File: src/rtl/mac_cluster_seq.sv
// mac_cluster_seq: job sequencer in front of one quad MAC cluster.
// Takes a job descriptor, loads the cluster, streams operand beats into it,
// drains the pipeline and returns the four lane results as one result beat.
// Optional cycle counters on perf_busy/perf_stall: define MAC_SEQ_PERF_EN.
module mac_cluster_seq #(
  parameter int unsigned MIN_W  = 8,
  parameter int unsigned ACC_W  = 32,
  parameter int unsigned CONF_W = 8,
  parameter int unsigned LEN_W  = 16,
  parameter int unsigned LAT    = 3
) (
  input  logic                      clk,
  input  logic                      rst,
  input  logic                      job_valid,
  output logic                      job_ready,
  input  logic [4*ACC_W+CONF_W-1:0] job_cfg,
  input  logic [LEN_W-1:0]          job_len,
  input  logic                      op_valid,
  output logic                      op_ready,
  input  logic [4*MIN_W-1:0]        op_a,
  input  logic [4*MIN_W-1:0]        op_b,
  output logic                      res_valid,
  input  logic                      res_ready,
  output logic [4*ACC_W-1:0]        res_data,
  output logic [3:0]                res_mask,
  output logic                      res_err,
  output logic                      mac_rst,
  output logic                      mac_en,
  output logic [4*MIN_W-1:0]        mac_a,
  output logic [4*MIN_W-1:0]        mac_b,
  output logic [4*ACC_W+CONF_W-1:0] mac_cfg,
  input  logic [4*ACC_W-1:0]        mac_out,
  output logic [31:0]               perf_busy,
  output logic [31:0]               perf_stall
);

  localparam int unsigned OPS_W = 4 * MIN_W;
  localparam int unsigned DRN_W = (LAT > 1) ? $clog2(LAT) : 1;

  typedef enum logic [2:0] {
    S_IDLE,
    S_LOAD,
    S_RUN,
    S_DRAIN,
    S_CAPT,
    S_RESULT
  } state_t;

  state_t             state;
  state_t             state_next;
  logic [LEN_W-1:0]   remaining;
  logic [DRN_W-1:0]   drain_cnt;
  logic               err_q;
  logic               job_fire;
  logic               op_fire;

  // Lane-valid mask for a cluster mode; the reserved mode behaves as single.
  function automatic logic [3:0] mode_mask(input logic [1:0] mode);
    case (mode)
      2'b01:   return 4'b0101;
      2'b10:   return 4'b0001;
      default: return 4'b1111;
    endcase
  endfunction

  assign job_fire = (state == S_IDLE) && job_valid;
  assign op_fire  = (state == S_RUN) && op_valid;

  // State register.
  always_ff @(posedge clk) begin
    if (rst) begin
      state <= S_IDLE;
    end else begin
      state <= state_next;
    end
  end

  // Next-state decode plus the cluster drive that must follow op_valid in the same cycle.
  always_comb begin
    state_next = state;
    mac_en     = 1'b0;
    mac_a      = '0;
    mac_b      = '0;
    case (state)
      S_IDLE: begin
        if (job_valid) begin
          state_next = S_LOAD;
        end
      end
      S_LOAD: begin
        state_next = (remaining != '0) ? S_RUN : S_DRAIN;
      end
      S_RUN: begin
        if (op_fire) begin
          mac_en = 1'b1;
          mac_a  = op_a;
          mac_b  = op_b;
          if (remaining == LEN_W'(1)) begin
            state_next = S_DRAIN;
          end
        end
      end
      S_DRAIN: begin
        // Zero operands push the last real products through the pipeline.
        mac_en = 1'b1;
        mac_a  = OPS_W'(0);
        mac_b  = OPS_W'(0);
        if (drain_cnt == '0) begin
          state_next = S_CAPT;
        end
      end
      S_CAPT: begin
        state_next = S_RESULT;
      end
      S_RESULT: begin
        if (res_ready) begin
          state_next = S_IDLE;
        end
      end
      default: begin
        state_next = S_IDLE;
      end
    endcase
  end

  // Registered handshakes, job registers, counters and result capture.
  always_ff @(posedge clk) begin
    if (rst) begin
      job_ready <= 1'b1;
      op_ready  <= 1'b0;
      res_valid <= 1'b0;
      mac_rst   <= 1'b1;
      mac_cfg   <= '0;
      remaining <= '0;
      drain_cnt <= '0;
      err_q     <= 1'b0;
      res_data  <= '0;
      res_mask  <= '0;
      res_err   <= 1'b0;
    end else begin
      job_ready <= (state_next == S_IDLE);
      op_ready  <= (state_next == S_RUN);
      res_valid <= (state_next == S_RESULT);
      mac_rst   <= (state_next == S_IDLE) || (state_next == S_LOAD);

      if (job_fire) begin
        mac_cfg   <= job_cfg;
        remaining <= job_len;
        err_q     <= (job_cfg[1:0] == 2'b11);
      end else if (op_fire && (remaining != '0)) begin
        remaining <= remaining - LEN_W'(1);
      end

      if ((state_next == S_DRAIN) && (state != S_DRAIN)) begin
        drain_cnt <= DRN_W'(LAT - 1);
      end else if ((state == S_DRAIN) && (drain_cnt != '0)) begin
        drain_cnt <= drain_cnt - DRN_W'(1);
      end

      // The last drain edge lands in the cluster output register; sample it one cycle later.
      if (state == S_CAPT) begin
        res_data <= mac_out;
        res_mask <= mode_mask(mac_cfg[1:0]);
        res_err  <= err_q;
      end
    end
  end

`ifdef MAC_SEQ_PERF_EN
  // Saturating busy and operand-starvation counters.
  always_ff @(posedge clk) begin
    if (rst) begin
      perf_busy  <= '0;
      perf_stall <= '0;
    end else begin
      if ((state != S_IDLE) && (perf_busy != 32'hFFFF_FFFF)) begin
        perf_busy <= perf_busy + 32'd1;
      end
      if ((state == S_RUN) && !op_valid && (perf_stall != 32'hFFFF_FFFF)) begin
        perf_stall <= perf_stall + 32'd1;
      end
    end
  end
`else
  assign perf_busy  = 32'd0;
  assign perf_stall = 32'd0;
`endif

endmodule

File: config.mk
export PLATFORM = ihp-sg13g2
export DESIGN_NAME = mac_cluster_seq
export DESIGN_NICKNAME = d
export VERILOG_FILES = /design/src/rtl/mac_cluster_seq.sv
export SDC_FILE = /design/constraint.sdc
export NUM_CORES = 1
export LEC_CHECK = 0
export ABC_AREA = 1
export BUFFER_PORTS_ARGS = -buffer_cell sg13g2_buf_2
export CELL_PAD_IN_SITES_DETAIL_PLACEMENT = 1
export CELL_PAD_IN_SITES_GLOBAL_PLACEMENT = 1
export CORE_ASPECT_RATIO = 1.1
export CORE_MARGIN = 20
export CORE_UTILIZATION = 35
export CTS_CLUSTER_DIAMETER = 40
export DETAILED_ROUTE_END_ITERATION = 10
export GPL_ROUTABILITY_DRIVEN = 0
export PLACE_DENSITY_LB_ADDON = 0.1
export SYNTH_ARGS = -nofsm -noshare
export SYNTH_HDL_FRONTEND = slang
export SYNTH_SLANG_ARGS = --single-unit
File: constraint.sdc
create_clock -name clk -period 2.25 [get_ports clk]
set_input_delay 0.3375 -clock clk [delete_from_list [all_inputs] [get_ports clk]]
set_output_delay 0.3375 -clock clk [all_outputs]
set_load 0.01 [all_outputs]
==> reports/metrics.yaml, run 1 <==
sta:
  report.final.hold_viol_count: 0
  drv_fanout: 1
  final-setup-viol-count: 0
  rsz0062_at_grt: "false"
  fmax_ghz: 0.5148
  relSlewSlack_pct: 79.39
  post-route-period-util_pct: 86.33
  final.setup.tns_ns: 0
  worst_pin_slew_ns: 0.5169
  skew_ns: 0.007344
  drv_slew: 0
  finalWorstPathRequiredPeriod_ns: 1.942
floorplanning:
  start_util_pct: 35.43
  die-area_um2: 91510
  taps: 0
  die_h_um: 315.3
  rows: 72
  core_um2: 68060
  die_w_um: 290.3
  io_pins: 751
critical_path:
  crit_path_max_fanout: 8
  critPathArrivalTime_ns: 1.60
  cp_slowest_cell: "dfrbpq_1"
  cp-end-kind: "output port"
  crit_path_start_kind: "flip-flop"
  cp.required_ns: 1.91
  r2r_slack_ns: 0.55
  critical_path.cell_chain: "nor2_1 > nand2_1 > nor2b_2 > inv_1 > buf_4 > buf_1 > nor2b_1 > buf_2"
  crit_type: "reg -> out"
  critPathMaxStageDelay_ns: 0.20
detailed_routing:
  wl_metal3_mm: 37.32
  antenna_left: 0
  dr_wl_metal4_mm: 1.270
  wl_per_cell_um: 29.88
  route.detailed.drc: 0
  wl_mm: 80.82
  drt-metal2-wl_mm: 42.22
  num_vias: 13160
  drt_iter0_markers: 583
  viasPerCell: 4.863
  first_pass_iters: 4
cts:
  cts.hold.buffers_added: 0
  cts_tree: "done"
  cts-htree-levels: 4
  clock-sinks: 294
  cts_made_buffers: 83
  clkSlewWorstSetupHoldPaths_ns: 0.02
  cts_root_buffer: "buf_8"
  clk_latency_ns: 0.41
  clock_path_buffers: 3
final_layout:
  final_core_util_pct: 55.76
  syn2layout_area_growth_pct: 57.39
  diodes: 0
  layout_commonest_cell: "buf_2"
  layout_common_cells: "703 x buf_2, 302 x inv_1, 294 x dfrbpq_1, 294 x tiehi, 282 x a21oi_1"
  drive_gt1_share_pct: 31.39
  final_nets: 3000
global_route:
  track_usage_pct: 11.13
  use_metal3_pct: 18.64
  grt_util_metal2_pct: 26.35
  grt_start_max_net_pins: 17
  first_global_vias: 14340
  grt_pass1_wl_mm: 113.7
  antenna_found_initial: 0
  grt.overflow.total: 0
  use_metal4_pct: 0.3549
  grt-busiest-layer: "Metal2"
yosys:
  synthesis.area_um2: 24110
  avgSynthCellArea_um2: 15.88
  synth_top_flop_cell: "dfrbpq_1"
  ys_types: 25
  ys_warn_count: 1
  netlist_instances: 1518
  seq_area_frac_synth_pct: 59.73
  synth_seq_cells: 294
hold_path:
  min_path_type: "in -> reg"
placed_design:
  hpwl_mm: 67.53
  portBuffers: 686
flow_run:
  cap_violations: 0
pwr:
  irDropWorstVdd_uv: 8774
  power.density_nw_per_um2: 477.3
  p_leak_nw: 1893
status:
  outcome: "finished, violations left"
  violations: "max-fanout violations"
[flip-flops by register name, indices dropped and copies added (netlist names)]
register	cells
res_err	1
mac_rst	1
mac_cfg	136
job_ready	1
drain_cnt	2
op_ready	1
res_data	128
state	3
res_valid	1
remaining	16
err_q	1
res_mask	3
[Yosys cell counts (3+ instances only)]
cell      instances  area share [%]
nor4_1            3            0.14
buf_1           167             5.0
nand2_1          36             1.1
nand2_2           3            0.14
nand2b_1          8            0.30
nand3_1          11            0.41
inv_1           288             6.5
nor2b_1          82             3.1
a21oi_1         282              11
nor2_1           34             1.0
dfrbpq_1        294              60
o21ai_1         281              11
xnor2_1           3            0.18
nor3_1           11            0.41
[kinds of logic after synthesis]
logic type,share of synthesized area [%]
xor gates and xnor gates,0.2408
DFF,59.73
buffers and inverters,11.77
other,0.06020
AOI/OAI and AO/OA,21.27
and+or+nand+nor,6.923
[power by group]
| part | internal, mW | switching [mW] | total (mW) |
|---|---|---|---|
| Sequential | 7.57 | 0.135 | 7.70 |
| Clock | 6.51 | 2.38 | 8.89 |
| Combinational | 0.623 | 0.898 | 1.52 |
[cell type report]
| type | count | area (um^2) |
|---|---|---|
| Fill cell | 4709 | 30110 |
| Sequential cell | 294 | 14400 |
| Timing Repair Buffer | 861 | 7709 |
| Multi-Input combinational cell | 764 | 6860 |
| Clock buffer | 104 | 4543 |
| Tie cell | 358 | 2598 |
| Inverter | 289 | 1579 |
| Clock inverter | 35 | 257.6 |
[worst max-delay path, delay by kind of cell (launching register included)]
| kind | cells | cell delay [ns] |
|---|---|---|
| buffers and inverters | 4 | 0.55 |
| AND/OR/NAND/NOR | 4 | 0.44 |
| flip-flops | 1 | 0.20 |
[path summary, 6_finish.rpt]
| check | from | to | depth (start not counted) |
|---|---|---|---|
| hold / removal | mac_out[77] | res_data[77] | 3 |
| hold reg to reg | mac_cfg[10] | mac_cfg[10] | 2 |
| setup reg to reg | state[2] | res_mask[2] | 11 |
| setup / recovery | state[0] | mac_b[15] | 8 |
[through the flow]
step                      hold slack (ns)  total power [mW]  instance area, um^2  worst slack (ns)  instances
after CTS                         0.05284             18.17                37950            0.1072       2705
after detailed placement           0.2770             9.242                33150            0.4776       2566
after global routing              0.04211             18.62                37950           0.08167       2705
after floorplan                    0.2661             8.466                26700            0.9559       1874
after global placement             0.2749             9.201                33140            0.5613       2565
final                             0.09557             18.11                37950            0.3075       2705
[timing repair]
action,in CTS,in global routing
resized for setup,0,1
setup buffers,0,0
endpoints found under the setup margin,0,34
[per-layer routing]
layer / part of all wire, % / up-vias
Metal3: 46 / 116
Metal5: 0.012 / -
Metal2: 52 / 6033
Metal1: - / 7004
Metal4: 1.6 / 2
No activity file was read; power rests on OpenSTA's default activity.
==> inputs of run 2 (changes only) <==
Settings changed: CORE_ASPECT_RATIO 1.1 to not set, CORE_UTILIZATION 35 to 32.
Clock period 2.25 ns to 1.6 ns, I/O delays scaled along.
==> reports/metrics.yaml, run 2 (synthesis results as in run 1) <==
critical_path:
  cp.required_ns: 1.36
  critPathLaunch: "state[2]"
  cp-end-kind: "output port"
  crit_type: "reg -> out"
  cp_num_buf_inv: 4
  critPathArrivalTime_ns: 1.26
  r2r-start: "state[2]"
  crit_path_start_kind: "flip-flop"
  critPathTopFamily: "buffers and inverters"
  critical_path.cell_chain: "nor2_2 > nand2_2 > nor2b_2 > inv_4 > buf_8 > buf_4 > nor2b_1 > buf_2"
  critPathMaxStageDelay_ns: 0.19
  crit_path_max_fanout: 7
  cp_slowest_cell: "dfrbpq_2"
floorplanning:
  rows: 71
  die_w_um: 314.5
  taps: 0
  die_h_um: 314.5
  io_pins: 751
  core_um2: 73560
  start_util_pct: 32.78
  die-area_um2: 98910
pwr:
  p_leak_nw: 2093
  power.density_nw_per_um2: 645.2
  irDropWorstVdd_uv: 8087
  total_power_mw: 26.22
detailed_routing:
  first_pass_iters: 4
  antenna_left: 0
  wl_per_cell_um: 31.20
  dr_wl_metal4_mm: 1.991
  num_vias: 14210
  drt-metal2-wl_mm: 47.89
  viasPerCell: 4.944
  highest_layer: "Metal5"
  drt_iter0_markers: 747
  route.detailed.drc: 0
  wl_metal3_mm: 39.63
  wl_mm: 89.67
cts:
  cts_made_buffers: 92
  clk_latency_ns: 0.41
  clock_path_buffers: 3
  cts_root_buffer: "buf_8"
  clock-sinks: 294
  cts-htree-levels: 4
  clkSlewWorstSetupHoldPaths_ns: 0.02
  cts_tree: "done"
final_layout:
  syn2layout_area_growth_pct: 68.55
  fin_area_um2: 40640
  final_core_util_pct: 55.25
  largest_register_ffs: 136
  drive_gt1_share_pct: 29.99
  top_register: "mac_cfg"
  layout_commonest_cell: "buf_2"
  reg.largest.list: "mac_cfg (136), res_data (128), remaining (16)"
  fill_cells: 5045
  final_nets: 3174
  diodes: 0
  layout_common_cells: "694 x buf_2, 304 x inv_1, 294 x tiehi"
sta:
  skew_ns: 0.007743
  drv_slew: 0
  post-route-period-util_pct: 93.79
  drv_fanout: 1
  fmax_ghz: 0.6664
  relSlewSlack_pct: 91.82
  worst_slack_ns: 0.09939
  report.final.hold_viol_count: 0
  final-setup-viol-count: 0
  finalWorstPathRequiredPeriod_ns: 1.501
  hold_ws_ns: 0.04046
  rsz0062_at_grt: "true"
  worst_pin_slew_ns: 0.2050
placed_design:
  hpwl_mm: 69.89
  portBuffers: 686
  pre_cts_ws_ns: 0.2141
  placed_cell_area_um2: 33160
flow_run:
  cap_violations: 0
status:
  violations: "max-fanout violations"
  outcome: "finished, violations left"
hold_path:
  min_path_type: "in -> reg"
  min_from: "mac_out[13]"
global_route:
  track_usage_pct: 11.31
  grt.overflow.total: 0
  first_global_vias: 15330
  antenna_found_initial: 0
  grt_start_max_net_pins: 17
  grt_pass1_wl_mm: 124.8
-- run 2: changes by cell type in the layout (fill, tap and decap cells not counted), moves of 2 or more --
cell	before	now
buf_1	145	176
buf_8	18	24
inv_1	302	304
dfrbpq_1	294	292
dfrbpq_2	0	2
buf_16	96	98
buf_2	703	694
inv_2	13	10
buf_4	3	8
dlygate4sd3_1	0	136
nor2b_1	81	72
nor2b_2	1	10
-- run 2: path summary, 6_finish.rpt --
| path | depth (start not counted) | end | slack, ns |
|---|---|---|---|
| min | 3 | res_data[13] | 0.04 |
| max reg2reg | 13 | remaining[10] | 0.17 |
| max | 8 | mac_a[15] | 0.1 |
| min reg2reg | 2 | mac_cfg[113] | 0.28 |
-- run 2: worst reg2reg max path: cells and delay by family, from the launching register on --
family | cells | stage delay, ns
buffers and inverters | 6 | 0.53
AND/OR/NAND/NOR | 7 | 0.59
flip-flops | 1 | 0.19
-- run 2: power breakdown --
group	internal, mW	total, mW	switching (mW)
registers	10.6	10.8	0.190
logic	1.11	2.48	1.37
clock network	9.50	12.9	3.41
-- run 2: cell type report --
| cell class | count | area (um^2) | area share (%) |
|---|---|---|---|
| Clock buffer | 110 | 4728 | 11.63 |
| Clock inverter | 33 | 230.4 | 0.5670 |
| Inverter | 289 | 1584 | 3.897 |
| Multi-Input combinational cell | 764 | 6900 | 16.98 |
| Sequential cell | 294 | 14410 | 35.45 |
| Tie cell | 358 | 2598 | 6.393 |
| Timing Repair Buffer | 1026 | 10190 | 25.08 |
-- run 2: stage by stage --
step / instances / TNS, ns
5_1_grt: 2874 / -0.2773
4_1_cts: 2870 / 0
3_3_place_gp: 2577 / 0
2_1_floorplan: 1874 / 0
6_report: 2874 / 0
3_5_place_dp: 2577 / 0
-- run 2: timing repair --
action | in CTS | in global routing
gates resized for setup | 21 | 16
setup buffers | 14 | 7
setup endpoints to repair | 49 | 75
pin swaps | 0 | 1
hold endpoints to repair | 136 | 0
hold buffers | 136 | 0
-- run 2: metal layers --
layer   track usage [%]  vias to the layer above
Metal1                -                     7356
Metal2            27.83                     6619
Metal3            18.04                      229
Metal4           0.3150                        4
Metal5          0.07628                        -
